The PDK used here is IHP SG13G2 with a modified .lib file: the timing, capacitance and power values were changed, while the .lef, .gds and wire RC files are unchanged. All results below are for the modified .lib, and differ from what the original PDK gives.

### src/rtl/spi_slave.sv
// ---------------------------------------------------------------------------
// SpiSlave (module spi_slave)
// SPI mode 0 slave endpoint. It is the far end of the SPI_FSM master and
// oversamples sck, ss_n and mosi on the local system clock.
//
// Frames are DATA_W bits wide and move MSB- or LSB-first. The bit order is
// taken from msb_first when a frame starts and is held until ss_n rises.
// Several bytes may be sent back-to-back while ss_n stays low.
//
// Ports:
//   clk        system clock
//   rstn       synchronous active-low reset
//   sck        SPI clock from the master (asynchronous)
//   ss_n       slave select, active-low (asynchronous)
//   mosi       master-out data (asynchronous)
//   miso       slave-out data
//   msb_first  bit order for the next frame (1 = MSB first)
//   tx_data    byte returned on the next frame, with tx_valid/tx_ready
//   rx_data    last complete received byte
//   rx_valid   one-cycle pulse when rx_data is updated
//   busy       a frame is in progress
//   frame_err  one-cycle pulse when ss_n rises in the middle of a byte
//
// Optional feature, macro SPI_SLAVE_MISO_OE_EN:
//   This macro adds the output miso_oe. It is high while the slave is
//   selected, so the top level can tri-state miso on a shared bus.
//   Without the macro there is no miso_oe port, and miso is driven 0 in IDLE.
//
// Timing limit: the high and low phases of sck must each last at least
// SYNC_STAGES+2 clk cycles.
// ---------------------------------------------------------------------------
module spi_slave #(
   parameter int SYNC_STAGES = 2,
   parameter int DATA_W      = 8
) (
   input  logic              clk,
   input  logic              rstn,
   input  logic              sck,
   input  logic              ss_n,
   input  logic              mosi,
   output logic              miso,
   input  logic              msb_first,
   input  logic [DATA_W-1:0] tx_data,
   input  logic              tx_valid,
   output logic              tx_ready,
   output logic [DATA_W-1:0] rx_data,
   output logic              rx_valid,
   output logic              busy,
`ifdef SPI_SLAVE_MISO_OE_EN
   output logic              miso_oe,
`endif
   output logic              frame_err
);

   localparam int CW = $clog2(DATA_W + 1);
   localparam logic [CW-1:0] CNT_FULL = CW'(DATA_W);
   localparam logic [CW-1:0] CNT_ONE  = CW'(1);

   typedef enum logic [1:0] {
      IDLE  = 2'd0,
      LOAD  = 2'd1,
      SHIFT = 2'd2
   } state_t;

   logic [SYNC_STAGES-1:0] sckSync_q;
   logic [SYNC_STAGES-1:0] ssSync_q;
   logic [SYNC_STAGES-1:0] mosiSync_q;
   logic                   sckDly_q;
   logic                   sck_s, ss_s, mosi_s;
   logic                   sckRise, sckFall;

   state_t                 state_q, state_d;
   logic                   msb_q, msb_d;
   logic [DATA_W-1:0]      txShift_q, txShift_d;
   logic [DATA_W-1:0]      rxShift_q, rxShift_d;
   logic [CW-1:0]          bitCnt_q, bitCnt_d;
   logic                   miso_q, miso_d;
   logic [DATA_W-1:0]      rxData_q, rxData_d;
   logic                   rxValid_q, rxValid_d;
   logic                   frameErr_q, frameErr_d;
   logic [DATA_W-1:0]      txBuf_q, txBuf_d;
   logic                   txFull_q, txFull_d;
   logic                   load;
   logic [DATA_W-1:0]      loadVal;

   // The synchroniser chains take the asynchronous pins into the clk domain.
   // At reset they hold the idle bus state, which is sck low and ss_n high.
   always_ff @(posedge clk) begin
      if (!rstn) begin
         sckSync_q  <= '0;
         ssSync_q   <= '1;
         mosiSync_q <= '0;
         sckDly_q   <= 1'b0;
      end else begin
         sckSync_q  <= {sckSync_q[SYNC_STAGES-2:0], sck};
         ssSync_q   <= {ssSync_q[SYNC_STAGES-2:0], ss_n};
         mosiSync_q <= {mosiSync_q[SYNC_STAGES-2:0], mosi};
         sckDly_q   <= sck_s;
      end
   end

   assign sck_s   = sckSync_q[SYNC_STAGES-1];
   assign ss_s    = ssSync_q[SYNC_STAGES-1];
   assign mosi_s  = mosiSync_q[SYNC_STAGES-1];
   assign sckRise = sck_s & ~sckDly_q;
   assign sckFall = ~sck_s & sckDly_q;

   // This block holds the state register and all datapath registers.
   always_ff @(posedge clk) begin
      if (!rstn) begin
         state_q    <= IDLE;
         msb_q      <= 1'b1;
         txShift_q  <= '0;
         rxShift_q  <= '0;
         bitCnt_q   <= '0;
         miso_q     <= 1'b0;
         rxData_q   <= '0;
         rxValid_q  <= 1'b0;
         frameErr_q <= 1'b0;
         txBuf_q    <= '0;
         txFull_q   <= 1'b0;
      end else begin
         state_q    <= state_d;
         msb_q      <= msb_d;
         txShift_q  <= txShift_d;
         rxShift_q  <= rxShift_d;
         bitCnt_q   <= bitCnt_d;
         miso_q     <= miso_d;
         rxData_q   <= rxData_d;
         rxValid_q  <= rxValid_d;
         frameErr_q <= frameErr_d;
         txBuf_q    <= txBuf_d;
         txFull_q   <= txFull_d;
      end
   end

   // This block computes the next state and the datapath. A byte is complete
   // once bitCnt_q reaches DATA_W. Completion is handled before an ss_n rise,
   // so a byte that finishes as the slave is deselected is still delivered.
   // After a reload bitCnt_q is 0, and that is how the sck fall that follows
   // the last rise is ignored: shifting on it would drop the first bit of the
   // new byte. An empty transmit buffer loads zeros.
   always_comb begin
      state_d    = state_q;
      msb_d      = msb_q;
      txShift_d  = txShift_q;
      rxShift_d  = rxShift_q;
      bitCnt_d   = bitCnt_q;
      miso_d     = miso_q;
      rxData_d   = rxData_q;
      rxValid_d  = 1'b0;
      frameErr_d = 1'b0;
      txBuf_d    = txBuf_q;
      txFull_d   = txFull_q;
      load       = 1'b0;
      loadVal    = txFull_q ? txBuf_q : '0;

      case (state_q)
         IDLE: begin
            miso_d   = 1'b0;
            bitCnt_d = '0;
            if (!ss_s) begin
               state_d = LOAD;
            end
         end
         LOAD: begin
            load      = 1'b1;
            msb_d     = msb_first;
            txShift_d = loadVal;
            miso_d    = msb_first ? loadVal[DATA_W-1] : loadVal[0];
            bitCnt_d  = '0;
            state_d   = SHIFT;
         end
         SHIFT: begin
            if (bitCnt_q == CNT_FULL) begin
               rxData_d  = rxShift_q;
               rxValid_d = 1'b1;
               bitCnt_d  = '0;
               if (ss_s) begin
                  state_d = IDLE;
                  miso_d  = 1'b0;
               end else begin
                  load      = 1'b1;
                  txShift_d = loadVal;
                  miso_d    = msb_q ? loadVal[DATA_W-1] : loadVal[0];
               end
            end else if (ss_s) begin
               state_d    = IDLE;
               miso_d     = 1'b0;
               bitCnt_d   = '0;
               frameErr_d = (bitCnt_q != '0);
            end else if (sckRise) begin
               rxShift_d = msb_q ? {rxShift_q[DATA_W-2:0], mosi_s}
                                 : {mosi_s, rxShift_q[DATA_W-1:1]};
               bitCnt_d  = bitCnt_q + CNT_ONE;
            end else if (sckFall && (bitCnt_q != '0)) begin
               if (msb_q) begin
                  txShift_d = {txShift_q[DATA_W-2:0], 1'b0};
                  miso_d    = txShift_q[DATA_W-2];
               end else begin
                  txShift_d = {1'b0, txShift_q[DATA_W-1:1]};
                  miso_d    = txShift_q[1];
               end
            end
         end
         default: begin
            state_d = IDLE;
            miso_d  = 1'b0;
         end
      endcase

      // The load empties the buffer. A write in the same cycle is taken only
      // when the buffer was already empty, so its data waits for the next load.
      if (load) begin
         txFull_d = 1'b0;
      end
      if (tx_valid && !txFull_q) begin
         txFull_d = 1'b1;
         txBuf_d  = tx_data;
      end
   end

   assign miso      = miso_q;
   assign tx_ready  = ~txFull_q;
   assign rx_data   = rxData_q;
   assign rx_valid  = rxValid_q;
   assign busy      = (state_q != IDLE);
   assign frame_err = frameErr_q;
`ifdef SPI_SLAVE_MISO_OE_EN
   assign miso_oe   = (state_q != IDLE);
`endif

endmodule

### config.mk
export PLATFORM = ihp-sg13g2
export DESIGN_NAME = spi_slave
export DESIGN_NICKNAME = d
export VERILOG_FILES = /design/src/rtl/spi_slave.sv
export SDC_FILE = /design/constraint.sdc
export NUM_CORES = 1
export LEC_CHECK = 0
export BUFFER_PORTS_ARGS = -buffer_cell sg13g2_buf_1
export CAP_MARGIN = 10
export CORE_ASPECT_RATIO = 0.5
export CORE_MARGIN = 25
export CORE_UTILIZATION = 35
export CTS_CLUSTER_DIAMETER = 100
export CTS_CLUSTER_SIZE = 7
export DETAILED_ROUTE_END_ITERATION = 10
export LIB_FILES = /design/modified/sg13g2_stdcell_typ_1p20V_25C.lib
export PLACE_DENSITY = 0.66
export SYNTH_ARGS = -nofsm -noshare
export SYNTH_HDL_FRONTEND = slang
export SYNTH_SLANG_ARGS = --single-unit
### constraint.sdc
create_clock -name clk -period 1.3 [get_ports clk]
set_input_delay 0.325 -clock clk [delete_from_list [all_inputs] [get_ports clk]]
set_output_delay 0.325 -clock clk [all_outputs]
set_load 0.1 [all_outputs]
### ihp-sg13g2_excerpts/config.mk
# Some lines of ihp-sg13g2/config.mk
# The design's config.mk overrides what is set with ?=.
export DONT_USE_CELLS += \
sg13g2_lgcp_1 \
sg13g2_sighold \
sg13g2_slgcp_1 \
sg13g2_dfrbp_2
export CORE_MARGIN ?= 17.5
export PLACE_DENSITY ?= 0.65
export MIN_ROUTING_LAYER    ?= Metal2
export MAX_ROUTING_LAYER    ?= Metal5
### ihp-sg13g2_excerpts/tech.lef
# Some lines of ihp-sg13g2/lef/sg13g2_tech.lef
LAYER Metal1
  TYPE ROUTING ;
  DIRECTION HORIZONTAL ;
  PITCH 0.42 ;
  WIDTH 0.16 ;
END Metal1
LAYER Metal2
  TYPE ROUTING ;
  DIRECTION VERTICAL ;
  PITCH 0.48 ;
  WIDTH 0.20 ;
END Metal2
LAYER Metal3
  TYPE ROUTING ;
  DIRECTION HORIZONTAL ;
  PITCH 0.42 ;
  WIDTH 0.20 ;
END Metal3
LAYER Metal4
  TYPE ROUTING ;
  DIRECTION VERTICAL ;
  PITCH 0.48 ;
  WIDTH 0.20 ;
END Metal4
LAYER Metal5
  TYPE ROUTING ;
  DIRECTION HORIZONTAL ;
  PITCH 0.42 ;
  WIDTH 0.20 ;
END Metal5
# Some lines of ihp-sg13g2/lef/sg13g2_stdcell.lef
SITE CoreSite
  CLASS CORE ;
  SIZE 0.48 BY 3.78 ;
END CoreSite
### ihp-sg13g2_excerpts/setRC.tcl
# Some lines of ihp-sg13g2/setRC.tcl
# kohm/um and pF/um, for estimates until the routed wires are extracted.
set_layer_rc -layer Metal2 -resistance 2.53519E-03 -capacitance 1.69121E-04
set_layer_rc -layer Metal3 -resistance 1.54329E-03 -capacitance 1.82832E-04
set_layer_rc -layer Metal4 -resistance 6.31424E-04 -capacitance 1.66454E-04
set_layer_rc -layer Metal5 -resistance 6.84051E-04 -capacitance 8.57431E-05
set_wire_rc -signal -resistance 2.07259E-03 -capacitance 1.73072E-04
set_wire_rc -clock -resistance 2.48603E-03 -capacitance 1.44812E-04
### ihp-sg13g2_excerpts/modified/cells.lib
/* modified .lib (not the original values) */
/* Excerpt of the modified library that the flow read. It holds, for a selection of cell families,
   the type with the most instances after synthesis of the first run. It also covers part of the
   worst setup path after synthesis of the first run. Some of that path's arcs have their delay
   table, with only the index points near the path's slews and loads. Where several tables fit an
   arc's edges, the slowest sets its delay; tables that set no delay on this path are left out. The
   other tables are samples, cut to their first index points. Other cells, attributes and tables are
   omitted. */
/* /design/modified/sg13g2_stdcell_typ_1p20V_25C.lib (modified) */
library (sg13g2_stdcell_typ_1p20V_25C) {
  delay_model : table_lookup;
  capacitive_load_unit (1,pf);
  leakage_power_unit : "1pW";
  time_unit : "1ns";
  voltage_unit : "1V";
  input_threshold_pct_fall : 50;
  input_threshold_pct_rise : 50;
  nom_voltage : 1.2;
  output_threshold_pct_fall : 50;
  output_threshold_pct_rise : 50;
  slew_lower_threshold_pct_fall : 20;
  slew_lower_threshold_pct_rise : 20;
  slew_upper_threshold_pct_fall : 80;
  slew_upper_threshold_pct_rise : 80;
  power_lut_template (POWER_7x7ds1) {
    variable_1 : input_transition_time;
    variable_2 : total_output_net_capacitance;
  }
  lu_table_template (TIMING_DELAY_7x7ds1) {
    variable_1 : input_net_transition;
    variable_2 : total_output_net_capacitance;
  }
  power_lut_template (passive_POWER_7x1ds1) {
    variable_1 : input_transition_time;
  }
  cell (sg13g2_a21oi_1) {
    area : 9.072;
    cell_leakage_power : 84.713;
    pin (Y) {
      direction : "output";
      function : "!((A1*A2)+B1)";
      timing () {
        related_pin : "A1";
        timing_sense : negative_unate;
        timing_type : combinational;
        cell_rise (TIMING_DELAY_7x7ds1) {
          index_1 ("0.0186, 0.0966, 0.174");
          index_2 ("0.001, 0.0234");
          values ( \
            "0.0628597, 0.239462", \
            "0.0973481, 0.282957", \
            "0.116227, 0.319526" \
          );
        }
      }
      internal_power () {
        related_pin : "B1";
        rise_power (POWER_7x7ds1) {
          index_1 ("0.0186, 0.0966");
          index_2 ("0.001, 0.0234, 0.039");
          values ( \
            "0.00229297, 0.00275047, 0.00270826", \
            "0.00223219, 0.00249601, 0.00254512" \
          );
        }
      }
    }
    pin (A1) {
      direction : "input";
      capacitance : 0.00289336;
      rise_capacitance : 0.00286648;
      fall_capacitance : 0.00292024;
    }
    pin (A2) {
      direction : "input";
      capacitance : 0.00292751;
      rise_capacitance : 0.00297199;
      fall_capacitance : 0.00288303;
    }
    pin (B1) {
      direction : "input";
      capacitance : 0.00276316;
      rise_capacitance : 0.00283085;
      fall_capacitance : 0.00269548;
    }
  }
  cell (sg13g2_and2_1) {
    area : 9.072;
    cell_leakage_power : 114.216;
    pin (X) {
      direction : "output";
      function : "(A*B)";
      timing () {
        related_pin : "B";
        timing_sense : positive_unate;
        timing_type : combinational;
        cell_rise (TIMING_DELAY_7x7ds1) {
          index_1 ("0.0186, 0.0966");
          index_2 ("0.001, 0.0234, 0.039");
          values ( \
            "0.0942497, 0.18581, 0.243785", \
            "0.13537, 0.227981, 0.28603" \
          );
        }
      }
    }
    pin (A) {
      direction : "input";
      capacitance : 0.00249171;
      rise_capacitance : 0.00249348;
      fall_capacitance : 0.00248993;
    }
    pin (B) {
      direction : "input";
      capacitance : 0.0024854;
      rise_capacitance : 0.00253771;
      fall_capacitance : 0.00243309;
    }
  }
  cell (sg13g2_buf_1) {
    area : 7.2576;
    cell_leakage_power : 71.7061;
    pin (X) {
      direction : "output";
      function : "A";
    }
    pin (A) {
      direction : "input";
      capacitance : 0.00203705;
      rise_capacitance : 0.00206346;
      fall_capacitance : 0.00201065;
    }
  }
  cell (sg13g2_buf_4) {
    area : 14.5152;
    pin (X) {
      direction : "output";
      function : "A";
      timing () {
        related_pin : "A";
        timing_sense : positive_unate;
        timing_type : combinational;
        cell_fall (TIMING_DELAY_7x7ds1) {
          index_1 ("0.0186, 0.0966");
          index_2 ("0.001, 0.0936, 0.156");
          values ( \
            "0.0643179, 0.130445, 0.166921", \
            "0.10284, 0.170007, 0.206644" \
          );
        }
      }
    }
    pin (A) {
      direction : "input";
      capacitance : 0.00333193;
      rise_capacitance : 0.00347328;
      fall_capacitance : 0.0031906;
    }
  }
  cell (sg13g2_dfrbpq_1) {
    area : 48.9888;
    cell_leakage_power : 571.778;
    pin (Q) {
      direction : "output";
      function : "IQ";
      timing () {
        related_pin : "CLK";
        timing_sense : non_unate;
        timing_type : rising_edge;
        cell_fall (TIMING_DELAY_7x7ds1) {
          index_1 ("0.0186, 0.0966, 0.174");
          index_2 ("0.001, 0.0234, 0.039");
          values ( \
            "0.175885, 0.238395, 0.277853", \
            "0.218759, 0.281412, 0.321027", \
            "0.247582, 0.310202, 0.349774" \
          );
        }
      }
    }
    pin (CLK) {
      direction : "input";
      capacitance : 0.00243732;
      rise_capacitance : 0.00261303;
      fall_capacitance : 0.00223232;
      internal_power () {
        rise_power (passive_POWER_7x1ds1) {
          index_1 ("0.0186, 0.0966, 0.174");
          values ( \
            "0.0146922, 0.0141785, 0.0142136" \
          );
        }
      }
    }
    pin (D) {
      direction : "input";
      capacitance : 0.00124927;
      rise_capacitance : 0.00124039;
      fall_capacitance : 0.00125815;
    }
    pin (RESET_B) {
      direction : "input";
      capacitance : 0.00447626;
      rise_capacitance : 0.004485;
      fall_capacitance : 0.00446897;
    }
    ff (IQ,IQN) {
      clear : "RESET_B'";
      clocked_on : "CLK";
      next_state : "D";
    }
  }
  cell (sg13g2_inv_1) {
    area : 5.4432;
    cell_leakage_power : 48.5125;
    pin (Y) {
      direction : "output";
      function : "!(A)";
      timing () {
        related_pin : "A";
        timing_sense : negative_unate;
        timing_type : combinational;
        cell_rise (TIMING_DELAY_7x7ds1) {
          index_1 ("0.0186, 0.0966, 0.174");
          index_2 ("0.001, 0.0234");
          values ( \
            "0.0238551, 0.0984804", \
            "0.0462067, 0.14776", \
            "0.0573728, 0.186795" \
          );
        }
      }
    }
    pin (A) {
      direction : "input";
      capacitance : 0.0026954;
      rise_capacitance : 0.00274405;
      fall_capacitance : 0.00264677;
    }
  }
  cell (sg13g2_mux2_1) {
    area : 18.144;
    cell_leakage_power : 130.56;
    pin (X) {
      direction : "output";
      function : "(!S*A0)+(S*A1)";
      timing () {
        related_pin : "S";
        timing_sense : negative_unate;
        timing_type : combinational;
        when : "(A0 * !A1)";
        cell_rise (TIMING_DELAY_7x7ds1) {
          index_1 ("0.0186, 0.0966");
          index_2 ("0.001, 0.0234, 0.039");
          values ( \
            "0.137519, 0.219917, 0.2719", \
            "0.177147, 0.259669, 0.311668" \
          );
        }
      }
      internal_power () {
        related_pin : "S";
        rise_power (POWER_7x7ds1) {
          index_1 ("0.0186, 0.0966, 0.174");
          index_2 ("0.001, 0.0234, 0.039");
          values ( \
            "0.00925831, 0.00964652, 0.00967457", \
            "0.00916514, 0.00953366, 0.00959323", \
            "0.00913331, 0.00942962, 0.00949246" \
          );
        }
      }
    }
    pin (A0) {
      direction : "input";
      capacitance : 0.00330885;
      rise_capacitance : 0.00335938;
      fall_capacitance : 0.00325832;
    }
    pin (A1) {
      direction : "input";
      capacitance : 0.00343269;
      rise_capacitance : 0.00348301;
      fall_capacitance : 0.00338236;
    }
    pin (S) {
      direction : "input";
      capacitance : 0.00600987;
      rise_capacitance : 0.00606494;
      fall_capacitance : 0.0059548;
    }
  }
  cell (sg13g2_nand2_2) {
    area : 10.8864;
    pin (Y) {
      direction : "output";
      function : "!(A*B)";
      timing () {
        related_pin : "B";
        timing_sense : negative_unate;
        timing_type : combinational;
        cell_fall (TIMING_DELAY_7x7ds1) {
          index_1 ("0.0966, 0.174, 0.3294");
          index_2 ("0.001, 0.0468");
          values ( \
            "0.0762828, 0.226303", \
            "0.094066, 0.268265", \
            "0.116292, 0.337156" \
          );
        }
      }
    }
    pin (A) {
      direction : "input";
      capacitance : 0.00475288;
      rise_capacitance : 0.00483159;
      fall_capacitance : 0.00467418;
    }
    pin (B) {
      direction : "input";
      capacitance : 0.00485616;
      rise_capacitance : 0.00505946;
      fall_capacitance : 0.00465286;
    }
  }
  cell (sg13g2_nand2b_1) {
    area : 9.072;
    cell_leakage_power : 82.3155;
    pin (Y) {
      direction : "output";
      function : "!(!A_N*B)";
    }
    pin (A_N) {
      direction : "input";
      capacitance : 0.00190585;
      rise_capacitance : 0.00193129;
      fall_capacitance : 0.00188042;
    }
    pin (B) {
      direction : "input";
      capacitance : 0.00257156;
      rise_capacitance : 0.00267215;
      fall_capacitance : 0.00247098;
    }
  }
  cell (sg13g2_nor3_1) {
    area : 9.072;
    cell_leakage_power : 80.8215;
    pin (Y) {
      direction : "output";
      function : "!(A+B+C)";
    }
    pin (A) {
      direction : "input";
      capacitance : 0.00358307;
      rise_capacitance : 0.00353445;
      fall_capacitance : 0.00363167;
    }
    pin (B) {
      direction : "input";
      capacitance : 0.00359649;
      rise_capacitance : 0.00358505;
      fall_capacitance : 0.00360794;
    }
    pin (C) {
      direction : "input";
      capacitance : 0.00344952;
      rise_capacitance : 0.00354165;
      fall_capacitance : 0.00335739;
    }
  }
  cell (sg13g2_nor3_2) {
    area : 16.3296;
    pin (Y) {
      direction : "output";
      function : "!(A+B+C)";
      timing () {
        related_pin : "A";
        timing_sense : negative_unate;
        timing_type : combinational;
        cell_rise (TIMING_DELAY_7x7ds1) {
          index_1 ("0.0186, 0.0966");
          index_2 ("0.001, 0.0468, 0.078");
          values ( \
            "0.0698204, 0.274513, 0.411829", \
            "0.0948904, 0.301871, 0.439684" \
          );
        }
      }
    }
    pin (A) {
      direction : "input";
      capacitance : 0.00685403;
      rise_capacitance : 0.00677575;
      fall_capacitance : 0.00693231;
    }
    pin (B) {
      direction : "input";
      capacitance : 0.00684464;
      rise_capacitance : 0.00684268;
      fall_capacitance : 0.00684659;
    }
    pin (C) {
      direction : "input";
      capacitance : 0.0066305;
      rise_capacitance : 0.00683435;
      fall_capacitance : 0.00642664;
    }
  }
  cell (sg13g2_o21ai_1) {
    area : 9.072;
    cell_leakage_power : 136.771;
    pin (Y) {
      direction : "output";
      function : "!((A1+A2)*B1)";
      timing () {
        related_pin : "A1";
        timing_sense : negative_unate;
        timing_type : combinational;
        cell_rise (TIMING_DELAY_7x7ds1) {
          index_1 ("0.0186, 0.0966, 0.174");
          index_2 ("0.001, 0.0234");
          values ( \
            "0.0802098, 0.268352", \
            "0.114418, 0.307238", \
            "0.136661, 0.340518" \
          );
        }
      }
    }
    pin (A1) {
      direction : "input";
      capacitance : 0.00357384;
      rise_capacitance : 0.00367203;
      fall_capacitance : 0.00347566;
    }
    pin (A2) {
      direction : "input";
      capacitance : 0.00354104;
      rise_capacitance : 0.00373919;
      fall_capacitance : 0.00334288;
    }
    pin (B1) {
      direction : "input";
      capacitance : 0.00340221;
      rise_capacitance : 0.0034976;
      fall_capacitance : 0.00330682;
    }
  }
  cell (sg13g2_or2_1) {
    area : 9.072;
    cell_leakage_power : 75.8307;
    pin (X) {
      direction : "output";
      function : "(A+B)";
      timing () {
        related_pin : "A";
        timing_sense : positive_unate;
        timing_type : combinational;
        cell_fall (TIMING_DELAY_7x7ds1) {
          index_1 ("0.0186, 0.0966");
          index_2 ("0.001, 0.0234");
          values ( \
            "0.152074, 0.258097", \
            "0.200224, 0.307595" \
          );
        }
      }
    }
    pin (A) {
      direction : "input";
      capacitance : 0.00298719;
      rise_capacitance : 0.00297575;
      fall_capacitance : 0.00299861;
    }
    pin (B) {
      direction : "input";
      capacitance : 0.00277952;
      rise_capacitance : 0.00284224;
      fall_capacitance : 0.00271678;
    }
  }
  cell (sg13g2_tiehi) {
    area : 7.2576;
    cell_leakage_power : 56.9048;
    pin (L_HI) {
      direction : "output";
      function : "1";
    }
  }
}
The following results are with the modified .lib, not the original.
# Cells and area after synthesis of the first run, for the excerpt's cell types

Cells by type:

| cell type        | count | area (um^2) |
|---|---|---|
| dfrbpq_1         | 50    | 2449.4 |
| a21oi_1          | 33    | 299.4 |
| mux2_1           | 24    | 435.5 |
| nor3_1           | 17    | 154.2 |
| and2_1           | 15    | 136.1 |
| nand2b_1         | 15    | 136.1 |
| inv_1            | 13    | 70.8 |
| o21ai_1          | 12    | 108.9 |
| buf_1            | 9     | 65.3 |
| or2_1            | 5     | 45.4 |
| buf_4            | 3     | 43.5 |
| nor3_2           | 1     | 16.3 |
| nand2_2          | 1     | 10.9 |
| tiehi            | 1     | 7.3 |
| other types (12) | 66    | 647.7 |
| all cells        | 265   | 4626.7 |

# Cell delays on the worst setup path before layout of the first run

No wires, ideal clock.

Path kind: register to register
Clock arrival at the launching flip-flop: 0.0000 ns

Arcs:

| cell type | arc      | edge in and out | slew at the input (ns) | load (pF) | cell delay (ns) | arrival at the output (ns) |
|---|---|---|---|---|---|---|
| dfrbpq_1  | CLK -> Q | rise -> fall    | 0.0000                 | 0.0076    | 0.1840          | 0.1840 |
| buf_8     | A -> X   | fall -> fall    | 0.0380                 | 0.0280    | 0.0843          | 0.2683 |
| nor3_2    | A -> Y   | fall -> rise    | 0.0274                 | 0.0266    | 0.1872          | 0.4555 |
| nand2_2   | B -> Y   | rise -> fall    | 0.2036                 | 0.0106    | 0.1366          | 0.5921 |
| or2_1     | A -> X   | fall -> fall    | 0.0853                 | 0.0032    | 0.2037          | 0.7958 |
| buf_4     | A -> X   | fall -> fall    | 0.0500                 | 0.0510    | 0.1158          | 0.9116 |
| mux2_1    | S -> X   | fall -> rise    | 0.0550                 | 0.0025    | 0.1617          | 1.0733 |
| and2_1    | B -> X   | rise -> rise    | 0.0608                 | 0.0012    | 0.1175          | 1.1908 |

Arrival: 1.1908 ns
Required time: 1.1640 ns
Slack: -0.0267 ns

The following results are with the modified .lib, not the original.
==> impl_results.md, run 1 <==
* Vias in the first global route at roughly 2100
* I/O Buffers at 27
* Leading cell type in the layout, fill and taps excluded: tiehi
* Synth cell types at 26
* Sequential fraction of the synthesis area at about 53%
* Min-delay src: mosiSync_q[0]$_SDFF_PN0_
* Die area at ~0.028 sq mm
* Overflow after GRT at 0
* Startpoint Class: register
* Chip height at ~130 microns
* Total Routed Length at between 7000 and 8000 microns
* Setup crit end kind: register
* First-pass GRT wire length at ~13000 microns
* Tapcell Cnt at 0
* Hold Path End: mosiSync_q[1]$_SDFF_PN0_
* Cell area power density at 693 mW/mm^2
* Final hold vios at 0
* Pleak at 0.452 uW
* Reg2reg end: bitCnt_q[2]$_SDFFE_PN0P_
* Max-slew violation count at 0
* Reg-to-reg slack, setup at 0.007 ns
* Crit-path max FO at 2
* Largest net degree at the start of global routing at 9
* Layout fillers at between 700 and 800
* WHS Path Cells at 1
* Commonest cells after routing, fill and taps aside: tiehi (50), dfrbpq_1 (46), buf_1 (39)
* Clock transition at path regs at roughly 0.030 ns
* Yosys warns at 1
* CTS buffer count at 9
* CTS tree: done
* Max_cap viols at 0
* Starting density of the core at a little over a third
* FP Rows at 21
* Post-route ant nets at 0
* Metal4 routed WL at between 100 and 150 microns
* Final Cell Area at 0.00574 sq mm
* DP Wirelength at between 5000 and 6000 microns
* Routed length on Metal2 at around 4400 microns
* Max Fclk at just under 800 MHz
* Core region area at roughly 0.013 sq mm
* Clock root cell: buf_8
* Drt pass-1 iters at 4
* Worst min path class: register to register
* Via/cell ratio at about 5.3
* Slew Limit Headroom at 88.8%
* Post-placement cell area at between 0.005 and 0.006 sq mm
* H-Tree Depth at 3
* Layout area overhead at 24.1%
* Crit Path Category: register to register
* Hold_buf cts at 0
* Die width at 213 microns
* Final Critical Period at around 1.3 ns
* Ports at 28
* Drt drc at 0
* Clock Path Buffers at 2
* Crit Reg-Reg Startpoint: bitCnt_q[0]$_SDFFE_PN0P_
* 1st-iter DRT viols at 119
* Clock sinks at 50
* Final #Nets at just under 400
* Period utilization at ~100%
* Worst Tran Pin Value at around 0.28 ns
* Initial antenna violation count at 0
* Outcome: complete, no violations
* Ranking of synthesized cells by area: dfrbpq_1 (53%), mux2_1 (9.4%), a21oi_1 (6.5%), nor3_1 (3.3%), and2_1 (2.9%)
* Clock latency on the worst-skew pair at between 0.15 and 0.2 ns
* Final core utilization at between 40% and 50%
* Max-fanout violation count at 0
* CP arrival at around 1.3 ns
* N_diodes at 0
* Top cell type's share of synthesized area at between 50 and 60%
* Routability cong. at slightly below 0.5
* Worst R2R Path Depth at 6
* Metal3 wire len at ~3200 microns
* Synth area leader: dfrbpq_1
* Peak supply drop at 3.40 mV
* All-Layer GR Usage at between 3 and 4%
* FF+latch count, synth at 50
* Proportion of layout cells with a drive suffix above 1 at roughly 15%
* Via count at between 2000 and 2500
* RSZ-0062 raised after global routing: yes
* Average cell area after synthesis at approximately 17 sq um
* Worst Skew at between 0.003 and 0.004 ns
* Worst slack on hold paths at around 0.31 ns
* Post-Synthesis Cells at around 270
* Critical path required time at 1.33 ns
* Wire per inst at between 20 and 25 microns
* PnR Total Power at between 3000 and 4000 uW
* Setup violators final at 0
* Syn Std Cell Area at around 0.0046 sq mm
[worst max-delay path by stage]
stage / end / depth (start not counted) / slack, ns / startpoint
after floorplan: rx_data[0]$_SDFFE_PN0P_ / 7 / -0.01 / bitCnt_q[1]$_SDFFE_PN0P_
after global placement: rxShift_q[3]$_SDFFE_PN0P_ / 7 / 0.03 / ssSync_q[1]$_SDFF_PN1_
after detailed placement: txShift_q[3]$_SDFFE_PN0P_ / 7 / -0.001 / state_q[0]$_SDFFE_PN0P_
after CTS: rxShift_q[6]$_SDFFE_PN0P_ / 7 / 0.01 / ssSync_q[1]$_SDFF_PN1_
after global routing: bitCnt_q[2]$_SDFFE_PN0P_ / 6 / -0.07 / bitCnt_q[0]$_SDFFE_PN0P_
final: bitCnt_q[2]$_SDFFE_PN0P_ / 6 / 0.007 / bitCnt_q[0]$_SDFFE_PN0P_
[cell usage after synthesis]
cell,count
a21o_1,6
a21oi_1,33
a21oi_2,2
a221oi_1,2
and2_1,15
buf_1,9
buf_2,3
buf_4,3
buf_8,3
dfrbpq_1,50
inv_1,13
mux2_1,24
nand2_1,13
nand2_2,1
nand2b_1,15
nand3_1,7
nand4_1,1
nor2_1,14
nor2b_1,13
nor3_1,17
nor3_2,1
o21ai_1,12
or2_1,5
or3_1,1
or4_1,1
tiehi,1
[logic make-up (layout without fill, tap and decap cells)]
family | after synthesis | after routing | synth area share (%)
AO/OA/AOI/OAI | 55 | 55 | 11.7
buffers and inverters | 31 | 98 | 6.00
flip-flops | 50 | 50 | 52.9
multiplexers | 24 | 24 | 9.41
other | 1 | 50 | 0.157
AND/OR/NAND/NOR | 104 | 104 | 19.8
[power by group]
| group | internal, uW | switching [uW] | total (uW) |
|---|---|---|---|
| Sequential | 2800 | 11.8 | 2810 |
| Combinational | 65.5 | 86.1 | 152 |
| Clock | 651 | 362 | 1010 |
[flip-flops by register name, indices dropped and copies added, names as in the netlist]
signal,count
bitCnt_q,4
msb_q,1
sckDly_q,1
ssSync_q,2
txShift_q,8
txBuf_q,8
txFull_q,1
mosiSync_q,2
rxShift_q,8
rx_data,8
rx_valid,1
miso,1
state_q,2
frame_err,1
sckSync_q,2
[critical path: stages (launching register included)]
cell	delay, ns
dfrbpq_2	0.22
nor3_2	0.15
nand2_2	0.10
buf_2	0.10
a21o_1	0.16
or4_1	0.33
a21oi_2	0.11
[what timing repair did]
item,in CTS,in global routing
endpoints found under the setup margin,2,26
setup buffers,0,9
gates resized for setup,2,19
pin swaps,0,6
[layout make-up]
cell class	instances	area [sq um]	share of cell area, %
Sequential cell	50	2460	42.8
Multi-Input combinational cell	183	1930	33.7
Timing Repair Buffer	70	673	11.7
Tie cell	50	363	6.32
Clock buffer	9	212	3.70
Inverter	13	70.8	1.23
Clock inverter	6	32.7	0.569
[through the flow]
step	setup WS, ns	TNS (ns)	cells
6_report	0.00664	0	381
5_1_grt	-0.0741	-0.295	381
4_1_cts	0.0124	0	372
3_5_place_dp	-0.00107	-0.00107	357
3_3_place_gp	0.0285	0	357
2_1_floorplan	-0.0129	-0.102	314
[per-layer routing]
metal | track usage, % | up-vias | share of wire (%)
Metal2 | 10.2 | 863 | 57
Metal4 | 0 | 0 | 1.5
Metal1 | - | 1113 | -
Metal3 | 5.80 | 25 | 41
Metal5 | 0 | - | 0
Power figures use the tool's default switching activity.
==> run 2, diff against run 1 <==
- ABC_AREA: not set -> 1
- CTS_BUF_LIST: not set -> sg13g2_buf_8
The following results are with the modified .lib, not the original.
==> impl_results.md, run 2 <==
* Max-slew violation count at 0 (unchanged)
* Largest net degree at the start of global routing at 9 (unchanged)
* PnR Total Power at 4020 uW (was 3980 uW)
* Slew Limit Headroom at 91.0% (was 88.8%)
* Die width at 215 microns (was 213 microns)
* Vias in the first global route at 2209 (was 2059)
* CTS tree: done (unchanged)
* Final Critical Period at 1.20 ns (was 1.29 ns)
* Min-delay src: sckSync_q[0]$_SDFF_PN0_ (was mosiSync_q[0]$_SDFF_PN0_)
* Worst slack on hold paths at 0.292 ns (was 0.314 ns)
* Yosys warns at 1 (unchanged)
* 1st-iter DRT viols at 76 (was 119)
* Critical path required time at 1.34 ns (was 1.33 ns)
* Crit Reg-Reg Startpoint: bitCnt_q[1]$_SDFFE_PN0P_ (was bitCnt_q[0]$_SDFFE_PN0P_)
* Leading cell type in the layout, fill and taps excluded: nor2_1 (was tiehi)
* Routability cong. at 0.474 (was 0.490)
* CP arrival at 1.24 ns (was 1.32 ns)
* Clock latency on the worst-skew pair at 0.18 ns (about the same)
* Metal3 wire len at 3230 microns (was 3220 microns)
* Starting density of the core at 36.5% (was 36.0%)
* Reg2reg end: rxShift_q[6]$_SDFFE_PN0P_ (was bitCnt_q[2]$_SDFFE_PN0P_)
* Ys flop type: dfrbpq_1 (unchanged)
* Reg-to-reg slack, setup at 0.10 ns (was 0.007 ns)
* DP Wirelength at 6140 microns (was 5980 microns)
* Crit Path Category: register to register (unchanged)
* Cell area power density at 694 mW/mm^2 (was 693 mW/mm^2)
* Chip height at 132 microns (was 131 microns)
* Commonest cells after routing, fill and taps aside: nor2_1 (71), tiehi (50), dfrbpq_1 (49) (was tiehi (50), dfrbpq_1 (46), buf_1 (39))
* Die area at 0.0285 sq mm (was 0.0279 sq mm)
* Ranking of synthesized cells by area: dfrbpq_1 (51%), nor2_1 (11%), o21ai_1 (5.9%), nand2_1 (4.9%), a21oi_1 (4.8%) (was dfrbpq_1 (53%), mux2_1 (9.4%), a21oi_1 (6.5%), nor3_1 (3.3%), and2_1 (2.9%))
* I/O Buffers at 27 (unchanged)
* Period utilization at 92.2% (was 99.5%)
* Max Fclk at 834 MHz (was 773 MHz)
* Drt pass-1 iters at 4 (unchanged)
* Via count at 2201 (was 2001)
* Proportion of layout cells with a drive suffix above 1 at 11.7% (was 14.7%)
* Syn Std Cell Area at 0.00476 sq mm (was 0.00463 sq mm)
* FF+latch count, synth at 50 (unchanged)
* FF/Latch Area at 0.00245 sq mm (was 0.00246 sq mm)
* Top cell type's share of synthesized area at 51.4% (was 52.9%)
* Average cell area after synthesis at 14.5 sq um (was 17.5 sq um)
* Overflow after GRT at 0 (unchanged)
* Clock transition at path regs at 0.03 ns (about the same)
* Synth area leader: dfrbpq_1 (unchanged)
* WHS Path Cells at 1 (unchanged)
* FP Rows at 21 (unchanged)
* Ports at 28 (unchanged)
* Hold Path End: sckSync_q[1]$_SDFF_PN0_ (was mosiSync_q[1]$_SDFF_PN0_)
* Pleak at 0.453 uW (was 0.452 uW)
* Sequential fraction of the synthesis area at 51.4% (was 52.9%)
* CTS buffer count at 9 (unchanged)
* First-pass GRT wire length at 12800 microns (was 12700 microns)
* Outcome: complete, no violations (unchanged)
* Setup violators final at 0 (unchanged)
* Post-synth top cells: nor2_1 (71), dfrbpq_1 (50), inv_1 (36) (was dfrbpq_1 (50), a21oi_1 (33), mux2_1 (24))
* Worst R2R Path Depth at 9 (was 6)
* H-Tree Depth at 3 (unchanged)
* Worst Tran Pin Value at 0.225 ns (was 0.281 ns)
* Drt drc at 0 (unchanged)
* N_diodes at 0 (unchanged)
* Metal4 routed WL at 120 microns (unchanged)
* Max-fanout violation count at 0 (unchanged)
* Crit-path max FO at 4 (was 2)
* Synth cell types at 25 (was 26)
* Initial antenna violation count at 0 (unchanged)
* Post-route ant nets at 0 (unchanged)
* Worst Skew at 0.00223 ns (was 0.00391 ns)
* Post-Synthesis Cells at 329 (was 265)
* All-Layer GR Usage at 3.91% (was 3.89%)
* Clock root cell: buf_8 (unchanged)
* Routed length on Metal2 at 4440 microns (about the same)
* Max_cap viols at 0 (unchanged)
* Layout fillers at 831 (was 770)
* Final #Nets at 456 (was 392)
* Worst min path class: register to register (unchanged)
* Wire per inst at 17.5 microns (was 20.4 microns)
* Setup crit end kind: register (unchanged)
* Clock sinks at 50 (unchanged)
* Multi-input gate area at 0.00193 sq mm (unchanged)
* Peak supply drop at 7.50 mV (was 3.40 mV)
* Via/cell ratio at 4.95 (was 5.25)
* Clock Path Buffers at 2 (unchanged)
* Hold_buf cts at 0 (unchanged)
* Most common cell in the netlist: nor2_1 (was dfrbpq_1)
* Layout area overhead at 21.5% (was 24.1%)
* Total Routed Length at 7800 microns (was 7780 microns)
* Startpoint Class: register (unchanged)
* Final core utilization at 44.4% (was 44.7%)
* Final hold vios at 0 (unchanged)
* Tapcell Cnt at 0 (unchanged)
* Core region area at 0.0130 sq mm (was 0.0128 sq mm)
-- run 2: changes by cell type after synthesis, sizes merged, moves of 15 or more --
| cell | change |
|---|---|
| and2 | -15 |
| inv | +26 |
| o21ai | +19 |
| nand2 | +22 |
| nor2 | +65 |
| mux2 | -24 |
-- run 2: stage by stage --
step	instance area, sq um	instances	worst slack (ns)	setup TNS [ns]
after floorplan	5120	378	0.0721	0
after detailed placement	5470	424	0.0451	0
after CTS	5750	441	0.0677	0
final	5790	445	0.102	0
after global placement	5470	424	0.105	0
after global routing	5790	445	-0.00981	-0.0115
-- run 2: worst max path at each step --
stage	from	to	slack, ns
global placement	state_q[1]$_SDFFE_PN0P_	txShift_q[7]$_SDFFE_PN0P_	0.11
finish	bitCnt_q[1]$_SDFFE_PN0P_	rxShift_q[6]$_SDFFE_PN0P_	0.10
global route	bitCnt_q[1]$_SDFFE_PN0P_	rxShift_q[0]$_SDFFE_PN0P_	-0.01
floorplan	txFull_q$_SDFFE_PN0P_	miso$_SDFFE_PN0P_	0.07
detailed placement	state_q[1]$_SDFFE_PN0P_	txShift_q[7]$_SDFFE_PN0P_	0.05
CTS	state_q[1]$_SDFFE_PN0P_	rxShift_q[6]$_SDFFE_PN0P_	0.07
-- run 2: worst max-delay path, stage by stage, from the launching register on --
cell and delay, ns:
dfrbpq_1 0.24, nor2_2 0.07, inv_1 0.08, nor2_2 0.08, buf_2 0.10, nor3_2 0.16
buf_2 0.15, nor2_1 0.04, a21oi_1 0.10, nor2_1 0.05
-- run 2: kinds of logic after synthesis --
family | after synthesis | share of synthesized area [%]
AND/OR/NAND/NOR | 167 | 28.6
AO/OA/AOI/OAI | 58 | 11.3
buffers and inverters | 51 | 7.89
flip-flops | 50 | 51.4
XOR/XNOR | 2 | 0.610
other | 1 | 0.152
-- run 2: repair_timing --
action                                  in CTS  in global routing
endpoints found under the hold margin        0                  0
gates resized for setup                      0                  4
setup buffers                                2                  4
endpoints found under the setup margin       1                 14
cloned                                       0                  0
pin swaps                                    0                  2
-- run 2: routing by layer --
metal,GRT usage [%],share of wire (%),vias to the layer above
Metal1,-,-,1263
Metal5,0,0,-
Metal2,9.80,57,914
Metal3,6.23,41,24
Metal4,0,1.5,0
-- run 2: where the power goes --
part	internal [uW]	switching (uW)
combinational	61.8	113
sequential	2820	10.6
clock	651	357
total	3540	481
-- run 2: cell type report --
cell class / instances / area share (%)
clock buffers: 9 / 3.67
clock inverters: 6 / 0.564
inverters: 39 / 3.95
multi-input cells: 227 / 33.4
flip-flops and latches: 50 / 42.4
tie cells: 50 / 6.27
repair buffers: 64 / 9.75
